Note: the PDK is modified. The flow below ran on ASAP7 with modified .lib files, in which the cells' delays, pin capacitances and power were randomly rescaled. The results are therefore not those of the original ASAP7. The other PDK files (.lef, .gds, wire RC) are unchanged.

===== src/rtl/sort_pkg.sv =====
// Shared constants and state encoding for the four-element sort/unload block.
package sort_pkg;
  localparam int N         = 4;
  localparam int WIDTH_DEF = 8;

  typedef enum logic [1:0] {
    IDLE = 2'd0,
    SORT = 2'd1,
    EMIT = 2'd2
  } state_t;
endpackage


===== src/rtl/sort_cmp_swap.sv =====
// Unsigned compare-exchange: first/second come out in the requested order; ties keep input order.
module sort_cmp_swap #(
  parameter int WIDTH = 8
)(
  input  logic [WIDTH-1:0] x,
  input  logic [WIDTH-1:0] y,
  input  logic             ascending,
  output logic [WIDTH-1:0] first,
  output logic [WIDTH-1:0] second
);
  logic swap;

  assign swap   = ascending ? (x > y) : (x < y);
  assign first  = swap ? y : x;
  assign second = swap ? x : y;
endmodule


===== src/rtl/sort_unload.sv =====
// Captures four elements, sorts them with four odd-even transposition passes,
// then unloads them serially over a valid/ready handshake.
module sort_unload
  import sort_pkg::*;
#(
  parameter int WIDTH     = WIDTH_DEF,
  parameter bit ASCENDING = 1'b1
)(
  input  logic             clk,
  input  logic             reset,
  input  logic             load,
  input  logic [WIDTH-1:0] ra,
  input  logic [WIDTH-1:0] rb,
  input  logic [WIDTH-1:0] rc,
  input  logic [WIDTH-1:0] rd,
  output logic             busy,
  output logic [WIDTH-1:0] dout,
  output logic             dout_valid,
  input  logic             dout_ready,
  output logic             last
);
  state_t state, nxt;
  logic [1:0] pass;
  logic [1:0] idx;
  logic [N-1:0][WIDTH-1:0] slot, sw;
  logic [WIDTH-1:0] a_x, a_y, a_f, a_s, b_f, b_s;
  logic hs;

  assign hs = dout_valid & dout_ready;

  // Even passes use both exchangers on (0,1),(2,3); odd passes reuse the first on (1,2).
  assign a_x = pass[0] ? slot[1] : slot[0];
  assign a_y = pass[0] ? slot[2] : slot[1];

  sort_cmp_swap #(.WIDTH(WIDTH)) u_cmp_a (
    .x(a_x), .y(a_y), .ascending(ASCENDING), .first(a_f), .second(a_s)
  );
  sort_cmp_swap #(.WIDTH(WIDTH)) u_cmp_b (
    .x(slot[2]), .y(slot[3]), .ascending(ASCENDING), .first(b_f), .second(b_s)
  );

  always_comb begin
    sw = slot;
    if (!pass[0]) begin
      sw[0] = a_f;
      sw[1] = a_s;
      sw[2] = b_f;
      sw[3] = b_s;
    end else begin
      sw[1] = a_f;
      sw[2] = a_s;
    end
  end

  always_ff @(posedge clk or posedge reset) begin
    if (reset) state <= IDLE;
    else       state <= nxt;
  end

  always_comb begin
    nxt = state;
    case (state)
      IDLE:    if (load) nxt = SORT;
      SORT:    if (pass == 2'(N-1)) nxt = EMIT;
      EMIT:    if (hs && idx == 2'(N-1)) nxt = IDLE;
      default: nxt = IDLE;
    endcase
  end

  always_comb begin
    busy = (state != IDLE);
  end

  // The first EMIT cycle primes the output register; valid rises one edge later.
  always_ff @(posedge clk or posedge reset) begin
    if (reset) begin
      slot       <= '0;
      pass       <= '0;
      idx        <= '0;
      dout       <= '0;
      dout_valid <= 1'b0;
      last       <= 1'b0;
    end else begin
      case (state)
        IDLE: if (load) begin
          slot[0] <= ra;
          slot[1] <= rb;
          slot[2] <= rc;
          slot[3] <= rd;
          pass    <= '0;
        end
        SORT: begin
          slot <= sw;
          pass <= pass + 2'd1;
        end
        EMIT: begin
          if (!dout_valid) begin
            dout       <= slot[0];
            dout_valid <= 1'b1;
            last       <= 1'b0;
            idx        <= '0;
          end else if (dout_ready) begin
            if (idx == 2'(N-1)) begin
              dout_valid <= 1'b0;
              last       <= 1'b0;
              idx        <= '0;
            end else begin
              idx  <= idx + 2'd1;
              dout <= slot[idx + 2'd1];
              last <= (idx == 2'(N-2));
            end
          end
        end
        default: ;
      endcase
    end
  end
endmodule


===== config.mk =====
export PLATFORM = asap7
export DESIGN_NAME = sort_unload
export DESIGN_NICKNAME = d
export VERILOG_FILES = /design/src/rtl/sort_pkg.sv /design/src/rtl/sort_cmp_swap.sv /design/src/rtl/sort_unload.sv
export SDC_FILE = /design/constraint.sdc
export NUM_CORES = 1
export LEC_CHECK = 0
export BC_NLDM_LIB_FILES = /design/modified/asap7sc7p5t_AO_RVT_FF_nldm_211120.lib /design/modified/asap7sc7p5t_INVBUF_RVT_FF_nldm_220122.lib /design/modified/asap7sc7p5t_OA_RVT_FF_nldm_211120.lib /design/modified/asap7sc7p5t_SIMPLE_RVT_FF_nldm_211120.lib /design/modified/asap7sc7p5t_SEQ_RVT_FF_nldm_220123.lib
export BUFFER_PORTS_ARGS = -buffer_cell BUFx2_ASAP7_75t_R
export CAP_MARGIN = 0
export CORE_MARGIN = 1
export CORE_UTILIZATION = 60
export CORNER = BC
export CTS_BUF_LIST = BUFx8_ASAP7_75t_R
export CTS_CLUSTER_DIAMETER = 40
export DETAILED_ROUTE_END_ITERATION = 6
export GPL_TIMING_DRIVEN = 0
export PLACE_DENSITY = 0.86
export SYNTH_ARGS = -nofsm -noshare
export SYNTH_HDL_FRONTEND = slang
export SYNTH_SLANG_ARGS = --single-unit

===== constraint.sdc =====
# times in ps, capacitances in fF
create_clock -name clk -period 400 [get_ports clk]
set_clock_uncertainty 15 [all_clocks]
set_input_delay 60 -clock clk [delete_from_list [all_inputs] [get_ports clk]]
set_output_delay 60 -clock clk [all_outputs]
set_load 2 [all_outputs]

===== asap7_excerpts/config.mk =====
# Some lines of asap7/config.mk
# The design's config.mk overrides what is set with ?=.
export DONT_USE_CELLS          = *x1p*_ASAP7* *xp*_ASAP7*
export DONT_USE_CELLS          += SDF* ICG*
export PLACE_DENSITY ?= 0.60
export MIN_ROUTING_LAYER       ?= M2
export MIN_CLK_ROUTING_LAYER   ?= M4
export MAX_ROUTING_LAYER       ?= M7

===== asap7_excerpts/tech.lef =====
# Some lines of asap7/lef/asap7_tech_1x_201209.lef
LAYER M1
  TYPE ROUTING ;
  DIRECTION VERTICAL ;
  PITCH 0.036 ;
  WIDTH 0.018 ;
END M1
LAYER M2
  TYPE ROUTING ;
  DIRECTION HORIZONTAL ;
  WIDTH 0.018 ;
  PITCH 0.045 0.036 ;
END M2
LAYER M3
  TYPE ROUTING ;
  DIRECTION VERTICAL ;
  PITCH 0.036 ;
  WIDTH 0.018 ;
END M3
LAYER M4
  TYPE ROUTING ;
  DIRECTION HORIZONTAL ;
  PITCH 0.048 ;
  WIDTH 0.024 ;
END M4
LAYER M5
  TYPE ROUTING ;
  DIRECTION VERTICAL ;
  PITCH 0.048 ;
  WIDTH 0.024 ;
END M5
LAYER M6
  TYPE ROUTING ;
  DIRECTION HORIZONTAL ;
  PITCH 0.064 ;
  WIDTH 0.032 ;
END M6
LAYER M7
  TYPE ROUTING ;
  DIRECTION VERTICAL ;
  PITCH 0.064 ;
  WIDTH 0.032 ;
  TYPE ROUTING ;
  DIRECTION VERTICAL ;
END M7
# Some lines of asap7/lef/asap7sc7p5t_28_R_1x_220121a.lef
SITE asap7sc7p5t
  CLASS CORE ;
  SIZE 0.054 BY 0.270 ;
END asap7sc7p5t

===== asap7_excerpts/setRC.tcl =====
# Some lines of asap7/setRC.tcl
# Resistance in kohm and capacitance in fF, per um of wire. Final timing uses extracted values instead.
set_layer_rc -layer M2 -resistance 4.62311E-02 -capacitance 1.84542E-01
set_layer_rc -layer M3 -resistance 3.63251E-02 -capacitance 1.53955E-01
set_layer_rc -layer M4 -resistance 2.03083E-02 -capacitance 1.89434E-01
set_layer_rc -layer M5 -resistance 1.93005E-02 -capacitance 1.71593E-01
set_layer_rc -layer M6 -resistance 1.18619E-02 -capacitance 1.76146E-01
set_layer_rc -layer M7 -resistance 1.25311E-02 -capacitance 1.47030E-01
set_wire_rc -signal -resistance 3.23151E-02 -capacitance 1.73323E-01
set_wire_rc -clock -resistance 5.13971E-02 -capacitance 1.44549E-01

===== asap7_excerpts/modified/cells.lib =====
/* Modified .lib (not the original ASAP7 values) */
/* An excerpt, not the whole library; the values are the modified ones that the flow read. It holds,
   for a selection of cell families, the type with the most total area after synthesis (run 1). Some
   cells of the worst setup path after synthesis (run 1) are included. Delay tables are given for
   some arcs of that path, cut to the rows and columns near its slews and loads. Of an arc's
   conditions, only those that set its delay on the path are kept. The other tables are samples, cut
   to their first index points. Units and nominal conditions, the same in each file, are given once.
   Everything else is left out. */
/* /design/modified/asap7sc7p5t_AO_RVT_FF_nldm_211120.lib (modified) */
library (asap7sc7p5t_AO_RVT_FF_nldm_211120) {
  delay_model : table_lookup;
  capacitive_load_unit (1,ff);
  leakage_power_unit : "1pW";
  time_unit : "1ps";
  voltage_unit : "1V";
  nom_voltage : 0.77;
  lu_table_template (delay_template_7x7_x1) {
    variable_1 : input_net_transition;
    variable_2 : total_output_net_capacitance;
  }
  cell (AO21x1_ASAP7_75t_R) {
    area : 0.08748;
    leakage_power () {
      value : 159.109;
    }
    pin (Y) {
      direction : output;
      function : "(A1 * A2) + (B)";
      timing () {
        related_pin : "A1";
        timing_sense : positive_unate;
        timing_type : combinational;
        cell_rise (delay_template_7x7_x1) {
          index_1 ("5, 10");
          index_2 ("0.72, 1.44, 2.88");
          values ( \
            "16.3663, 19.3855, 24.7935", \
            "17.5317, 20.5558, 25.9565" \
          );
        }
      }
    }
    pin (A1) {
      direction : input;
      capacitance : 0.644808;
    }
    pin (A2) {
      direction : input;
      capacitance : 0.65954;
    }
    pin (B) {
      direction : input;
      capacitance : 0.659842;
    }
  }
}
/* /design/modified/asap7sc7p5t_INVBUF_RVT_FF_nldm_220122.lib (modified) */
library (asap7sc7p5t_INVBUF_RVT_FF_nldm_211120) {
  lu_table_template (delay_template_7x7_x1) {
    variable_1 : input_net_transition;
    variable_2 : total_output_net_capacitance;
  }
  cell (BUFx2_ASAP7_75t_R) {
    area : 0.0729;
    leakage_power () {
      value : 146.994;
    }
    pin (Y) {
      direction : output;
      function : "A";
    }
    pin (A) {
      direction : input;
      capacitance : 0.559731;
    }
  }
  cell (BUFx4f_ASAP7_75t_R) {
    area : 0.11664;
    pin (Y) {
      direction : output;
      function : "A";
      timing () {
        related_pin : "A";
        timing_sense : positive_unate;
        timing_type : combinational;
        cell_rise (delay_template_7x7_x1) {
          index_1 ("10, 20, 40");
          index_2 ("5.76, 11.52");
          values ( \
            "22.316, 27.994", \
            "25.9647, 31.6177", \
            "30.9326, 36.711" \
          );
        }
      }
    }
    pin (A) {
      direction : input;
      capacitance : 1.05725;
    }
  }
  cell (INVx1_ASAP7_75t_R) {
    area : 0.04374;
    leakage_power () {
      value : 40.1179;
    }
    pin (Y) {
      direction : output;
      function : "!A";
      timing () {
        related_pin : "A";
        timing_sense : negative_unate;
        timing_type : combinational;
        cell_rise (delay_template_7x7_x1) {
          index_1 ("5, 10, 20");
          index_2 ("0.72, 1.44, 2.88");
          values ( \
            "5.97175, 8.24243, 12.6888", \
            "7.67116, 10.176, 14.6023", \
            "10.0762, 13.4033, 18.6462" \
          );
        }
      }
    }
    pin (A) {
      direction : input;
      capacitance : 0.574321;
    }
  }
}
/* /design/modified/asap7sc7p5t_OA_RVT_FF_nldm_211120.lib (modified) */
library (asap7sc7p5t_OA_RVT_FF_nldm_211120) {
  lu_table_template (delay_template_7x7_x1) {
    variable_1 : input_net_transition;
    variable_2 : total_output_net_capacitance;
  }
  power_lut_template (power_template_7x7_x1) {
    variable_1 : input_transition_time;
    variable_2 : total_output_net_capacitance;
  }
  cell (OA21x2_ASAP7_75t_R) {
    area : 0.10206;
    leakage_power () {
      value : 247.441;
    }
    pin (Y) {
      direction : output;
      function : "(A1 * B) + (A2 * B)";
      timing () {
        related_pin : "B";
        timing_sense : positive_unate;
        timing_type : combinational;
        when : "(A1 * !A2)";
        cell_rise (delay_template_7x7_x1) {
          index_1 ("5, 10");
          index_2 ("1.44, 2.88");
          values ( \
            "13.4631, 15.5803", \
            "14.2251, 16.341" \
          );
        }
      }
      internal_power () {
        related_pin : "B";
        when : "(!A1 * A2)";
        rise_power (power_template_7x7_x1) {
          index_1 ("5, 10, 20");
          index_2 ("1.44, 2.88");
          values ( \
            "0.325017, 0.340058", \
            "0.316185, 0.330228", \
            "0.309066, 0.319115" \
          );
        }
      }
    }
    pin (A1) {
      direction : input;
      capacitance : 0.494686;
    }
    pin (A2) {
      direction : input;
      capacitance : 0.518792;
    }
    pin (B) {
      direction : input;
      capacitance : 0.509057;
    }
  }
}
/* /design/modified/asap7sc7p5t_SIMPLE_RVT_FF_nldm_211120.lib (modified) */
library (asap7sc7p5t_SIMPLE_RVT_FF_nldm_250407) {
  lu_table_template (delay_template_7x7) {
    variable_1 : input_net_transition;
    variable_2 : total_output_net_capacitance;
  }
  power_lut_template (power_template_7x7) {
    variable_1 : input_transition_time;
    variable_2 : total_output_net_capacitance;
  }
  cell (AND2x2_ASAP7_75t_R) {
    area : 0.08748;
    cell_leakage_power : 114.237;
    leakage_power () {
      value : 114.237;
    }
    pin (Y) {
      direction : output;
      function : "(A * B)";
      timing () {
        related_pin : "B";
        timing_sense : positive_unate;
        timing_type : combinational;
        cell_rise (delay_template_7x7) {
          index_1 ("10, 20, 40");
          index_2 ("1.44, 2.88");
          values ( \
            "24.0111, 27.7618", \
            "28.011, 31.7598", \
            "33.3, 37.1245" \
          );
        }
      }
    }
    pin (A) {
      direction : input;
      capacitance : 0.656011;
    }
    pin (B) {
      direction : input;
      capacitance : 0.669333;
    }
  }
  cell (NAND2x1_ASAP7_75t_R) {
    area : 0.08748;
    cell_leakage_power : 92.0087;
    leakage_power () {
      value : 92.0087;
    }
    pin (Y) {
      direction : output;
      function : "(!A) + (!B)";
      timing () {
        related_pin : "A";
        timing_sense : negative_unate;
        timing_type : combinational;
        cell_rise (delay_template_7x7) {
          index_1 ("5, 10, 20");
          index_2 ("0.72, 1.44, 2.88");
          values ( \
            "6.9019, 8.68391, 12.1479", \
            "8.36064, 10.1533, 13.6409", \
            "10.9419, 13.0749, 16.7" \
          );
        }
      }
    }
    pin (A) {
      direction : input;
      capacitance : 0.895553;
    }
    pin (B) {
      direction : input;
      capacitance : 0.896856;
    }
  }
  cell (NOR2x1_ASAP7_75t_R) {
    area : 0.08748;
    cell_leakage_power : 54.5888;
    leakage_power () {
      value : 54.5888;
    }
    pin (Y) {
      direction : output;
      function : "(!A * !B)";
    }
    pin (A) {
      direction : input;
      capacitance : 0.936918;
    }
    pin (B) {
      direction : input;
      capacitance : 0.949603;
    }
  }
  cell (NOR2x2_ASAP7_75t_R) {
    area : 0.1458;
    pin (Y) {
      direction : output;
      function : "(!A * !B)";
      timing () {
        related_pin : "B";
        timing_sense : negative_unate;
        timing_type : combinational;
        cell_rise (delay_template_7x7) {
          index_1 ("20, 40, 80");
          index_2 ("1.44, 2.88, 5.76, 11.52");
          values ( \
            "13.7011, 17.8164, 24.4792, 35.6384", \
            "17.2306, 22.5653, 31.2872, 44.8626", \
            "21.8448, 28.8673, 40.2834, 58.1542" \
          );
        }
      }
    }
    pin (A) {
      direction : input;
      capacitance : 1.81315;
    }
    pin (B) {
      direction : input;
      capacitance : 1.91486;
    }
  }
  cell (OR3x1_ASAP7_75t_R) {
    area : 0.08748;
    cell_leakage_power : 126.684;
    leakage_power () {
      value : 126.684;
    }
    pin (Y) {
      direction : output;
      function : "(A) + (B) + (C)";
      internal_power () {
        related_pin : "C";
        rise_power (power_template_7x7) {
          index_1 ("5, 10, 20");
          index_2 ("0.72, 1.44");
          values ( \
            "0.608847, 0.628771", \
            "0.59369, 0.609533", \
            "0.579472, 0.593639" \
          );
        }
      }
    }
    pin (A) {
      direction : input;
      capacitance : 0.732138;
    }
    pin (B) {
      direction : input;
      capacitance : 0.686769;
    }
    pin (C) {
      direction : input;
      capacitance : 0.72382;
    }
  }
  cell (OR5x1_ASAP7_75t_R) {
    area : 0.11664;
    pin (Y) {
      direction : output;
      function : "(A) + (B) + (C) + (D) + (E)";
      timing () {
        related_pin : "C";
        timing_sense : positive_unate;
        timing_type : combinational;
        cell_fall (delay_template_7x7) {
          index_1 ("5, 10");
          index_2 ("1.44, 2.88, 5.76");
          values ( \
            "27.3189, 31.5975, 38.6473", \
            "28.1019, 32.3778, 39.4289" \
          );
        }
      }
    }
    pin (A) {
      direction : input;
      capacitance : 0.635421;
    }
    pin (B) {
      direction : input;
      capacitance : 0.585175;
    }
    pin (C) {
      direction : input;
      capacitance : 0.582931;
    }
    pin (D) {
      direction : input;
      capacitance : 0.583386;
    }
    pin (E) {
      direction : input;
      capacitance : 0.629047;
    }
  }
  cell (TIEHIx1_ASAP7_75t_R) {
    area : 0.04374;
    cell_leakage_power : 1.48754;
    leakage_power () {
      value : 1.48754;
    }
    pin (H) {
      direction : output;
      function : "1";
    }
  }
  cell (XNOR2x1_ASAP7_75t_R) {
    area : 0.17496;
    cell_leakage_power : 179.909;
    leakage_power () {
      value : 179.909;
    }
    pin (Y) {
      direction : output;
      function : "(A * B) + (!A * !B)";
    }
    pin (A) {
      direction : input;
      capacitance : 1.6476;
    }
    pin (B) {
      direction : input;
      capacitance : 1.66526;
    }
  }
  cell (XNOR2x2_ASAP7_75t_R) {
    area : 0.16038;
    pin (Y) {
      direction : output;
      function : "(A * B) + (!A * !B)";
      timing () {
        related_pin : "B";
        timing_sense : negative_unate;
        timing_type : combinational;
        when : "!A";
        cell_fall (delay_template_7x7) {
          index_1 ("20, 40");
          index_2 ("1.44, 2.88");
          values ( \
            "38.1852, 41.7606", \
            "41.8324, 45.375" \
          );
        }
      }
    }
    pin (A) {
      direction : input;
      capacitance : 1.0606;
    }
    pin (B) {
      direction : input;
      capacitance : 0.994053;
    }
  }
}
/* /design/modified/asap7sc7p5t_SEQ_RVT_FF_nldm_220123.lib (modified) */
library (asap7sc7p5t_SEQ_RVT_FF_nldm_220123) {
  lu_table_template (delay_template_7x7) {
    variable_1 : input_net_transition;
    variable_2 : total_output_net_capacitance;
  }
  power_lut_template (passive_power_template_7x1) {
    variable_1 : input_transition_time;
  }
  cell (DFFASRHQNx1_ASAP7_75t_R) {
    area : 0.37908;
    leakage_power () {
      value : 198.298;
    }
    pin (QN) {
      direction : output;
      function : "IQN";
      timing () {
        related_pin : "CLK";
        timing_sense : non_unate;
        timing_type : rising_edge;
        cell_fall (delay_template_7x7) {
          index_1 ("5, 10");
          index_2 ("2.88, 5.76");
          values ( \
            "42.0809, 50.7509", \
            "43.465, 52.1324" \
          );
        }
      }
    }
    pin (CLK) {
      direction : input;
      capacitance : 0.387427;
      internal_power () {
        when : "(!D * !RESETN * !SETN * !QN)";
        rise_power (passive_power_template_7x1) {
          index_1 ("5, 10");
          values ( \
            "0.418125, 0.412075" \
          );
        }
      }
    }
    pin (D) {
      direction : input;
      capacitance : 0.48004;
    }
    pin (RESETN) {
      direction : input;
      capacitance : 0.61824;
    }
    pin (SETN) {
      direction : input;
      capacitance : 0.896634;
    }
    ff (IQN,IQNN) {
      clear : "!SETN";
      clocked_on : "CLK";
      next_state : "!D";
      preset : "!RESETN";
    }
  }
}

(results with the modified .lib)
; ---- Use of the excerpt's cells after synthesis (run 1)
[synth_cell_usage]
columns = cell, n, total_area_um2
row1 = DFFASRHQNx1, 48, 18.196
row2 = OA21x2, 33, 3.368
row3 = OR3x1, 32, 2.799
row4 = AO21x1, 30, 2.624
row5 = AND2x2, 28, 2.449
row6 = NAND2x1, 26, 2.274
row7 = BUFx2, 29, 2.114
row8 = INVx1, 46, 2.012
row9 = XNOR2x1, 4, 0.700
row10 = XNOR2x2, 4, 0.642
row11 = NOR2x1, 4, 0.350
row12 = NOR2x2, 2, 0.292
row13 = BUFx4f, 2, 0.233
row14 = OR5x1, 2, 0.233
row15 = TIEHIx1, 1, 0.044
row16 = types not in the excerpt (24), 190, 24.946
row17 = all cells, 481, 63.277

; ---- Worst setup path after synthesis (run 1), arc by arc
; OpenSTA, ideal clock, no wires.
[synth_launch]
kind = register to register
launch_clk_at_ps = 0.0
[synth_arcs]
columns = cell, pins, edge_in_out, input_slew_ps, load_cap_fF, arc_delay_ps, t_out_ps
row1 = DFFASRHQNx1, CLK -> QN, rise -> fall, 0.0, 3.68, 43.1, 43.1
row2 = BUFx6f, A -> Y, fall -> fall, 27.6, 8.85, 29.4, 72.5
row3 = BUFx4f, A -> Y, fall -> fall, 15.9, 6.70, 26.4, 98.8
row4 = NAND2x1, A -> Y, fall -> rise, 16.3, 0.51, 9.4, 108.2
row5 = OA21x2, B -> Y, rise -> rise, 9.9, 0.56, 12.9, 121.2
row6 = BUFx2, A -> Y, rise -> rise, 5.3, 5.86, 26.9, 148.0
row7 = XNOR2x2, B -> Y, rise -> fall, 27.9, 0.58, 37.5, 185.6
row8 = OR5x1, C -> Y, fall -> fall, 9.8, 5.24, 38.1, 223.7
row9 = NOR2x2, B -> Y, fall -> rise, 28.1, 5.32, 26.1, 249.8
row10 = BUFx4f, A -> Y, rise -> rise, 35.0, 6.35, 30.3, 280.1
row11 = AND2x2, B -> Y, rise -> rise, 18.4, 1.54, 27.6, 307.7
row12 = OA31x2, A2 -> Y, rise -> rise, 13.7, 0.93, 17.3, 325.0
row13 = OA31x2, A3 -> Y, rise -> rise, 7.0, 0.48, 14.2, 339.2
[synth_capture]
arrival_ps = 339.2
required_time_ps = 371.9
path_slack_ps = 32.7

(results with the modified .lib)
==> results of run 1 <==
## layout by cell type, fill, tap and decap left out, drive strengths merged
cell type  count
OAI22         15
XNOR2          8
AOI21         13
OR3           32
TIEHI         48
AO221         11
AOI22         12
AO222          3
BUF           93
AO21          32
NAND2         26
OAI21         16
AO32           4
AO211          3
OA21          33
OR5            2
OA22           1
NOR2           6
AND4           3
OA211         28
AOI221         1
OR2           16
AOI211         4
OA222          1
AND2          32
OR4            3
DFFASRHQN     48
OA31          15
AO31           3
AND3          24
INV           49
## cells in the mapped netlist, drive strengths merged (4+ instances only)
library cell  instances
DFFASRHQN            48
INV                  47
BUF                  38
OA21                 33
AND2                 32
AO21                 32
OR3                  32
OA211                28
NAND2                26
AND3                 24
OAI21                16
OR2                  16
OA31                 15
OAI22                15
AOI21                13
AOI22                12
AO221                11
XNOR2                 8
NOR2                  6
AO32                  4
AOI211                4
## worst max path at each step
stage / startpoint / end / cells after the start
4_1_cts: slot[14]$_DFFE_PP0P_ / slot[8]$_DFFE_PP0P_ / 11
6_report: pass[0]$_DFFE_PP0P_ / slot[8]$_DFFE_PP0P_ / 12
5_1_grt: pass[0]$_DFFE_PP0P_ / slot[10]$_DFFE_PP0P_ / 12
2_1_floorplan: pass[0]$_DFFE_PP0P_ / slot[9]$_DFFE_PP0P_ / 12
3_5_place_dp: pass[0]$_DFFE_PP0P_ / slot[8]$_DFFE_PP0P_ / 12
3_3_place_gp: slot[14]$_DFFE_PP0P_ / slot[8]$_DFFE_PP0P_ / 11
## logic make-up (layout without fill, tap and decap cells)
logic type / Yosys count / count (layout) / share of synthesized area, %
buf+inv: 85 / 142 / 8.41
xor+xnor: 8 / 8 / 2.12
other cells: 1 / 48 / 0.0691
flops: 48 / 48 / 28.8
simple gates: 144 / 144 / 20.7
compound gates: 195 / 195 / 40.0
## state kept, by name, indices dropped and copies added, names as in the netlist
| signal | count |
|---|---|
| idx | 2 |
| state | 2 |
| slot | 32 |
| last | 1 |
| dout | 8 |
| dout_valid | 1 |
| pass | 2 |
## per-stage QoR
stage / std cells / hold WS, ps / util, % / cell area, um2 / setup WS [ps]
CTS: 656 / 9.01 / 70.6 / 72.0 / 3.76
global placement: 648 / 16.8 / 69.5 / 70.8 / 10.5
finish: 659 / 9.10 / 71.0 / 72.3 / 7.22
floorplan: 528 / 15.8 / - / 65.3 / 32.7
global route: 659 / 8.57 / 71.0 / 72.3 / 1.75
detailed placement: 648 / 17.1 / 69.5 / 70.8 / 7.29
## timing repair
item / in CTS / in global routing
endpoints found under the setup margin: 0 / 15
setup buffers: 0 / 3
hold buffers: 0 / 0
## cell type report
cell class | instances | share of cell area [%]
Multi-Input combinational cell | 347 | 54.9
Sequential cell | 48 | 25.2
Timing Repair Buffer | 49 | 5.08
Buffer | 38 | 4.49
Tap cell | 74 | 2.98
Tie cell | 48 | 2.90
Inverter | 47 | 2.86
Clock buffer | 6 | 1.45
Clock inverter | 2 | 0.181
## critical path, delay by kind of cell, from the launching register on
| family | cells | cell delay [ps] |
|---|---|---|
| XOR/XNOR | 1 | 40 |
| AO/OA/AOI/OAI | 3 | 46 |
| buffers and inverters | 4 | 120 |
| flip-flops | 1 | 48 |
| AND/OR/NAND/NOR | 4 | 104 |
## layer usage
layer  vias to the layer above  part of all wire, %  track usage (%)
M7                           -                    0                0
M4                          45                   15             2.63
M1                        1900                    -                -
M3                         493                   52             27.1
M5                           0                  2.9             2.72
M6                           0                    0                0
M2                        2819                   30             28.2
==> impl_results.md, run 1 <==
- Final period utilization: 98.2%
- DRC errors left: 0
- Arrival time worst endpoint: 418 ps
- Status: complete, no violations
- CP max stage cell: DFFASRHQNx1
- Initial core utilization: 62.1%
- Post-Syn Instances: 481
- DR iter-0 viols: 129
- FF-to-FF End: slot[8]$_DFFE_PP0P_
- I/O pin cnt: 47
- Worst path cell trace: BUFx6f, BUFx4f, NAND2x1, OA21x2, BUFx2, XNOR2x2, OR5x1, NOR2x2, BUFx4f, AND2x2, OA31x2, OA31x2
- Max stage delay on crit path: 48 ps
- Critical Path RT: 425 ps
- Global route overflow: 0
- Area of the multi-input gates: 39.7 um2
- CTS sink count: 48
- Wire length on M2: 469 um
- Core area: 102 um2
- Final HPWL DP: 1210 um
- Mapped cell area: 63.3 um2
- Worst-skew pair later-pin latency: 53 ps
- GRT Total Usage: 12.5%
- Unrepaired setup endpoints after global routing: no
- Number of H-tree levels: 2
- Critical Path Fanout Max: 10
- Yosys Warn Count: 1
- First-pass GRT wire length: 2410 um
- Worst Hold Endpoint: slot[1]$_DFFE_PP0P_
- Die Span X: 12.3 um
- FF+latch area: 18.2 um2
- Die Area: 151 um2
- Layout net count: 620
- Min-Delay Path Depth: 3
- Rel. slew slack: 8.64%
- Vias in the first global route: 4,908
- Fin. Hold Viols: 0
- Critical path endpoint category: flip-flop
- Syn-to-layout area delta: 14.3%
- Final setup viols: 0
- Final Max Slew Viols: 0
- M4 WL post-DR: 227 um
- WS Path Type: flip-flop to flip-flop
- Area contributors post-synth: DFFASRHQNx1 (29%), OA21x2 (5.3%), OA31x2 (5.2%), OA211x2 (5.2%), OR3x1 (4.4%)
- Flop-to-flop setup slack: 7 ps
- Netlist cell types: 39
- Post-route ant nets: 0
- Number of CTS-inserted buffers: 5
- FMAX: 2550 MHz
- Share of layout cells above drive strength 1: 40.7%
- Sequential fraction of the synthesis area: 28.8%
- Worst hold path class: input port to flip-flop
- Maxcap violations: 0
- # fillers: 561
- M3 wire len: 811 um
- Drt wl/cell: 2.36 um
- Die Y: 12.3 um
- Top FF cell, synth: DFFASRHQNx1
- Gpl congestion: 0.612
- Worst slew pin tran: 292 ps
- Via count: 5,257
- Total Wirelength: 1550 um
- Hold_sp: ra[1]
- Area share of the largest cell type after synthesis: 28.8%
- Syn avg cell area: 0.132 um2
- Setup TNS: 0 ps
- Period minus WS final: 393 ps
- Async SR Flop Fraction: 100%
- Vias per cell: 7.98
- Clock transition at the registers of the reported paths: 18 ps
- Dominant cell type by area after synthesis: DFFASRHQNx1
- Row Count: 37
- Number of cells upsized or downsized after cts: 0
- Ant. Diodes: 0
- Root Buffer: BUFx8
- Clock Path Buffers: 2
- #FFs+latches synth: 48
- Drt first pass iters: 4
- Critical Path Source Type: flip-flop
- Port bufs: 46
- Pin count of the biggest net entering global routing: 49
- R2R depth: 12
- CTS tree: done
- Worst R2R Start: pass[0]$_DFFE_PP0P_
Power of run 1 is left out: the tool's default activity adds up to more than one toggle a clock period on the data nets, which glitch-free logic cannot reach.
==> run 2: changes to the inputs <==
ABC_AREA = 1   (was default)
(results with the modified .lib)
==> impl_results.md, run 2 <==
- Pin count of the biggest net entering global routing: 49
- DR iter-0 viols: 94
- Critical path endpoint category: flip-flop
- Port bufs: 46
- Period minus WS final: 316 ps
- Post-route ant nets: 0
- Core area: 102 um2
- Ant. Diodes: 0
- Number of H-tree levels: 2
- Final period utilization: 78.9%
- Most common cell in the netlist: NAND2x1
- Drt wl/cell: 1.90 um
- Layout net count: 682
- Row Count: 37
- #FFs+latches synth: 48
- DRC errors left: 0
- Most used cell, CP: OAI21x1
- Final HPWL DP: 1060 um
- I/O pin cnt: 47
- Syn-to-layout area delta: 13.5%
- # fillers: 546
- Critical Path Source Type: flip-flop
- Critical Path RT: 426 ps
- Status: complete, no violations
- Arrival time worst endpoint: 341 ps
- Worst path cell trace: BUFx12f, BUFx12f, NAND2x2, OAI21x1, NAND2x2, INVx2, OAI21x1, INVx1, OAI21x1, INVx1, OAI21x1, BUFx6f, NAND2x2, BUFx12f, NAND2x2, OAI21x1, OAI21x1, OAI21x1, INVx2
- Yosys Warn Count: 1
- CP bufs+invs: 8
- Worst-skew pair later-pin latency: 52 ps
- Final hold slack: 17.0 ps
- Share of layout cells above drive strength 1: 20.9%
- Unrepaired setup endpoints after global routing: no
- Wire length on M2: 474 um
- Area contributors post-synth: DFFASRHQNx1 (29%), OAI21x1 (18%), NAND2x1 (17%), INVx1 (8.2%), AO22x1 (3.7%)
- Biggest register: slot
- Max stage delay on crit path: 46 ps
- M3 wire len: 694 um
- Clock transition at the registers of the reported paths: 17 ps
- Vias per cell: 6.73
- M4 WL post-DR: 156 um
- Initial core utilization: 62.1%
- Mapped cell area: 63.6 um2
- Global route overflow: 0
- FMAX: 3170 MHz
- Fin. Hold Viols: 0
- Gpl congestion: 0.578
- GRT Total Usage: 11.4%
- Critical Path Fanout Max: 10
- Clock Path Buffers: 2
- Async SR Flop Fraction: 100%
- First-pass GRT wire length: 2170 um
- Commonest non-fill, non-tap cells in the layout: NAND2x1 (125), INVx1 (120), OAI21x1 (96)
- Post-CTS Repair Setup Buffers: 0
- Final core utilization: 70.5%
- Commonest non-fill, non-tap cell in the layout: NAND2x1
- Total Wirelength: 1370 um
- CTS sink count: 48
- Top cells by count, synth: NAND2x1 (125), INVx1 (120), OAI21x1 (96)
- Worst slew pin tran: 276 ps
- CP max stage cell: DFFASRHQNx1
- Die Area: 151 um2
- Dominant cell type by area after synthesis: DFFASRHQNx1
- Maxcap violations: 0
- Worst hold path class: input port to flip-flop
- Die Y: 12.3 um
- Drt first pass iters: 4
- Area share of the largest cell type after synthesis: 28.6%
- Final setup viols: 0
- Die Span X: 12.3 um
- Sequential fraction of the synthesis area: 28.6%
- WS Path Type: flip-flop to flip-flop
- CTS tree: done
- Delay-heaviest family, CP: buffers and inverters
- Number of cells upsized or downsized after cts: 0
- Syn avg cell area: 0.117 um2
- Number of CTS-inserted buffers: 5
- Final Max Slew Viols: 0
- Setup TNS: 0 ps
- Largest regs: slot (32), dout (8)
- Post-CTS Hold Fix Bufs: 0
- Vias in the first global route: 4,403
- Rel. slew slack: 13.9%
- Top FF cell, synth: DFFASRHQNx1
- Number of flip-flops in the largest register: 32
- Netlist cell types: 28
- Via count: 4,847
- Post-Syn Instances: 546
- Root Buffer: BUFx8
-- run 2: cell count changes in the layout (fill, tap and decap cells not counted), moves of 14 or more --
cell	previous run	this run
BUFx2	75	59
OA211x2	28	1
OA31x2	15	0
OAI21x1	16	96
OR2x2	16	2
OR3x1	32	2
AO22x1	0	18
AND3x1	24	0
AND2x2	28	0
NAND2x1	26	125
INVx1	47	120
OAI22x1	15	1
INVx2	1	20
-- run 2: worst paths after layout --
kind | startpoint | endpoint | slack (ps) | cells after the start
max | pass[0]$_DFFE_PP0P_ | slot[18]$_DFFE_PP0P_ | 84 | 19
min in group asynchronous | reset | dout[4]$_DFFE_PP0P_ | 73 | 2
min | ra[6] | slot[6]$_DFFE_PP0P_ | 17 | 5
max in group asynchronous | reset | slot[0]$_DFFE_PP0P_ | 258 | 2
min reg2reg | slot[3]$_DFFE_PP0P_ | slot[3]$_DFFE_PP0P_ | 21 | 1
max reg2reg | pass[0]$_DFFE_PP0P_ | slot[18]$_DFFE_PP0P_ | 84 | 19
-- run 2: final cells by class --
type                            count  area [um2]  share of cell area, %
Sequential cell                    48        18.2                   25.2
Multi-Input combinational cell    337        36.8                   50.9
Buffer                             19        2.11                   2.93
Tap cell                           74        2.16                   2.99
Inverter                          141        6.53                   9.04
Timing Repair Buffer               46        3.35                   4.64
Clock buffer                        5       0.875                   1.21
Clock inverter                      2       0.146                  0.202
Tie cell                           48        2.10                   2.91
-- run 2: logic make-up after synthesis --
family	Yosys count	synth area share, %
AOI/OAI and AO/OA	174	32.2
xor gates and xnor gates	5	1.26
adders and majority gates	4	0.825
buffers and inverters	160	13.6
DFF	48	28.6
other	1	0.0687
and+or+nand+nor	154	23.5
-- run 2: metrics by stage --
step	std cells	worst slack, ps	cell area, um2
final	720	84.4	72.2
after global routing	720	74.5	72.2
after CTS	720	88.4	72.2
after detailed placement	713	91.3	71.2
after global placement	713	94.6	71.2
after floorplan	593	111	65.7
-- run 2: worst min-delay path: cells and delay by family --
kind | cells | cell delay (ps)
buffers and inverters | 2 | 21
AOI/OAI and AO/OA | 3 | 14
-- run 2: routing by layer --
layer / up-vias / global-route usage [%] / share of wire [%]
M1: 1871 / - / -
M2: 2622 / 25.9 / 35
M3: 315 / 24.0 / 51
M4: 39 / 2.50 / 11
M5: 0 / 2.78 / 3.1
M6: 0 / 0 / 0
M7: - / 0 / 0
Power of run 2 is left out for the same reason.
==> run 3: changes to the inputs <==
ABC_AREA = 0   (was 1)
CORE_UTILIZATION = 56   (was 60)
PLACE_DENSITY = 0.85   (was 0.86)
clock period = 290 ps   (was 400 ps; I/O delays follow)
(results with the modified .lib)
==> impl_results.md, run 3 (synthesis gave the netlist of run 1 again) <==
- Status: complete, but fails checks
- Failing checks: setup timing
- Die Area: 159 um2
- Number of H-tree levels: 2
- Commonest non-fill, non-tap cell in the layout: BUFx2
- M3 wire len: 834 um
- Vias per cell: 7.93
- Commonest non-fill, non-tap cells in the layout: BUFx2 (83), DFFASRHQNx1 (48), TIEHIx1 (48)
- Delay-heaviest family, CP: simple AND/OR/NAND/NOR gates
- M4 WL post-DR: 225 um
- First-pass GRT wire length: 2490 um
- Die Span X: 12.6 um
- Area of the multi-input gates: 40.2 um2
- Setup ws final: -82.1 ps
- Drt first pass iters: 4
- Share of layout cells above drive strength 1: 46.4%
- Final HPWL DP: 1190 um
- Global route overflow: 0
- Final period utilization: 128%
- Core area: 111 um2
- # fillers: 539
- Largest regs: slot (32), dout (8)
- Port bufs: 46
- Dpl cells: 652
- Rel. slew slack: 11.1%
- Critical Path Source Type: flip-flop
- Biggest register: slot
- Total Wirelength: 1640 um
- Pin count of the biggest net entering global routing: 49
- Via count: 5,573
- Critical Path Fanout Max: 6
- Number of CTS-inserted buffers: 5
- Gpl congestion: 0.605
- Post-route ant nets: 0
- Worst hold path class: input port to flip-flop
- Non-filler cells, final: 703
- Vias in the first global route: 4,849
- CP bufs+invs: 3
- Layout net count: 660
- CTS sink count: 48
- FF+latch area: 18.2 um2
- Period minus WS final: 372 ps
- Drt wl/cell: 2.33 um
- Clock transition at the registers of the reported paths: 18 ps
- I/O pin cnt: 47
- Most used cell, CP: BUFx6f
- Fin. Hold Viols: 0
- Worst path cell trace: BUFx6f, AND2x4, AO21x2, AND2x4, OR5x2, AO221x1, BUFx6f, BUFx6f, AND3x1, OA31x2, OA21x2
- Clock Path Buffers: 2
- FMAX: 2690 MHz
- Unrepaired setup endpoints after global routing: yes
- CP max stage cell: DFFASRHQNx1
- Number of flip-flops in the largest register: 32
- Root Buffer: BUFx8
- Arrival time worst endpoint: 407 ps
- Final Max Slew Viols: 0
- WS Path Type: flip-flop to flip-flop
- Ant. Diodes: 0
- Row Count: 39
- Worst-skew pair later-pin latency: 53 ps
- GRT Total Usage: 12.0%
- Max stage delay on crit path: 56 ps
- Wire length on M2: 519 um
- Critical Path RT: 325 ps
- DRC errors left: 0
- Maxcap violations: 0
- Syn-to-layout area delta: 22.1%
- CTS tree: done
- Worst slew pin tran: 285 ps
- Flop-to-flop setup slack: -82 ps
- Critical path endpoint category: flip-flop
- Die Y: 12.6 um
- Final setup viols: 29
- Initial core utilization: 56.8%
- DR iter-0 viols: 145
[run 3: cell types whose count changed in the layout (fill, tap and decap cells not counted), moves of 24 or more]
cell     change
NAND2x1     -99
OAI21x1     -80
INVx1       -77
OR3x1       +30
OA211x2     +27
AND2x2      +24
BUFx2       +24
[run 3: what timing repair did]
item / in CTS / in global routing
setup buffers: 17 / 10
hold buffers: 14 / 0
cloned: 4 / 1
endpoints found under the setup margin: 30 / 30
hold endpoints to repair: 14 / 0
pin swaps: 26 / 12
resized for setup: 23 / 9
[run 3: worst paths after layout]
check | startpoint | endpoint | cells after the start
max in group asynchronous | reset | slot[2]$_DFFE_PP0P_ | 2
min reg2reg | last$_DFFE_PP0P_ | last$_DFFE_PP0P_ | 1
min | dout_ready | idx[0]$_DFFE_PP0P_ | 3
min in group asynchronous | reset | slot[26]$_DFFE_PP0P_ | 2
max reg2reg | pass[0]$_DFFE_PP0P_ | slot[16]$_DFFE_PP0P_ | 11
max | pass[0]$_DFFE_PP0P_ | slot[16]$_DFFE_PP0P_ | 11
[run 3: per-stage QoR]
step	util, %	instance area [um2]	TNS (ps)	hold slack (ps)	setup slack, ps
2_1_floorplan	-	65.7	-1502	15.8	-69.5
3_3_place_gp	64.0	71.3	-2196	17.1	-97.3
3_5_place_dp	64.0	71.3	-2329	17.4	-103
4_1_cts	68.2	76.0	-1823	2.42	-76.2
5_1_grt	69.3	77.3	-1993	1.78	-86.3
6_report	69.3	77.3	-1866	2.17	-82.1
[run 3: area by class of cell]
| class | count | share of cell area (%) |
|---|---|---|
| Clock buffer | 6 | 1.36 |
| Timing Repair Buffer | 92 | 9.74 |
| Clock inverter | 2 | 0.170 |
| Buffer | 35 | 4.77 |
| Tap cell | 78 | 2.94 |
| Tie cell | 48 | 2.72 |
| Sequential cell | 48 | 23.5 |
| Inverter | 47 | 2.77 |
| Multi-Input combinational cell | 347 | 52.0 |
[run 3: worst min-delay path: stages]
cell and delay, ps:
BUFx2 18, OAI21x1 12, AOI21x1 9
[run 3: routing by layer]
metal  vias up  GRT usage, %
M7           -             0
M6           0             0
M5           2          3.16
M4          70          1.90
M3         548          25.5
M2        2970          27.9
M1        1983             -
Power of run 3 is left out for the same reason.
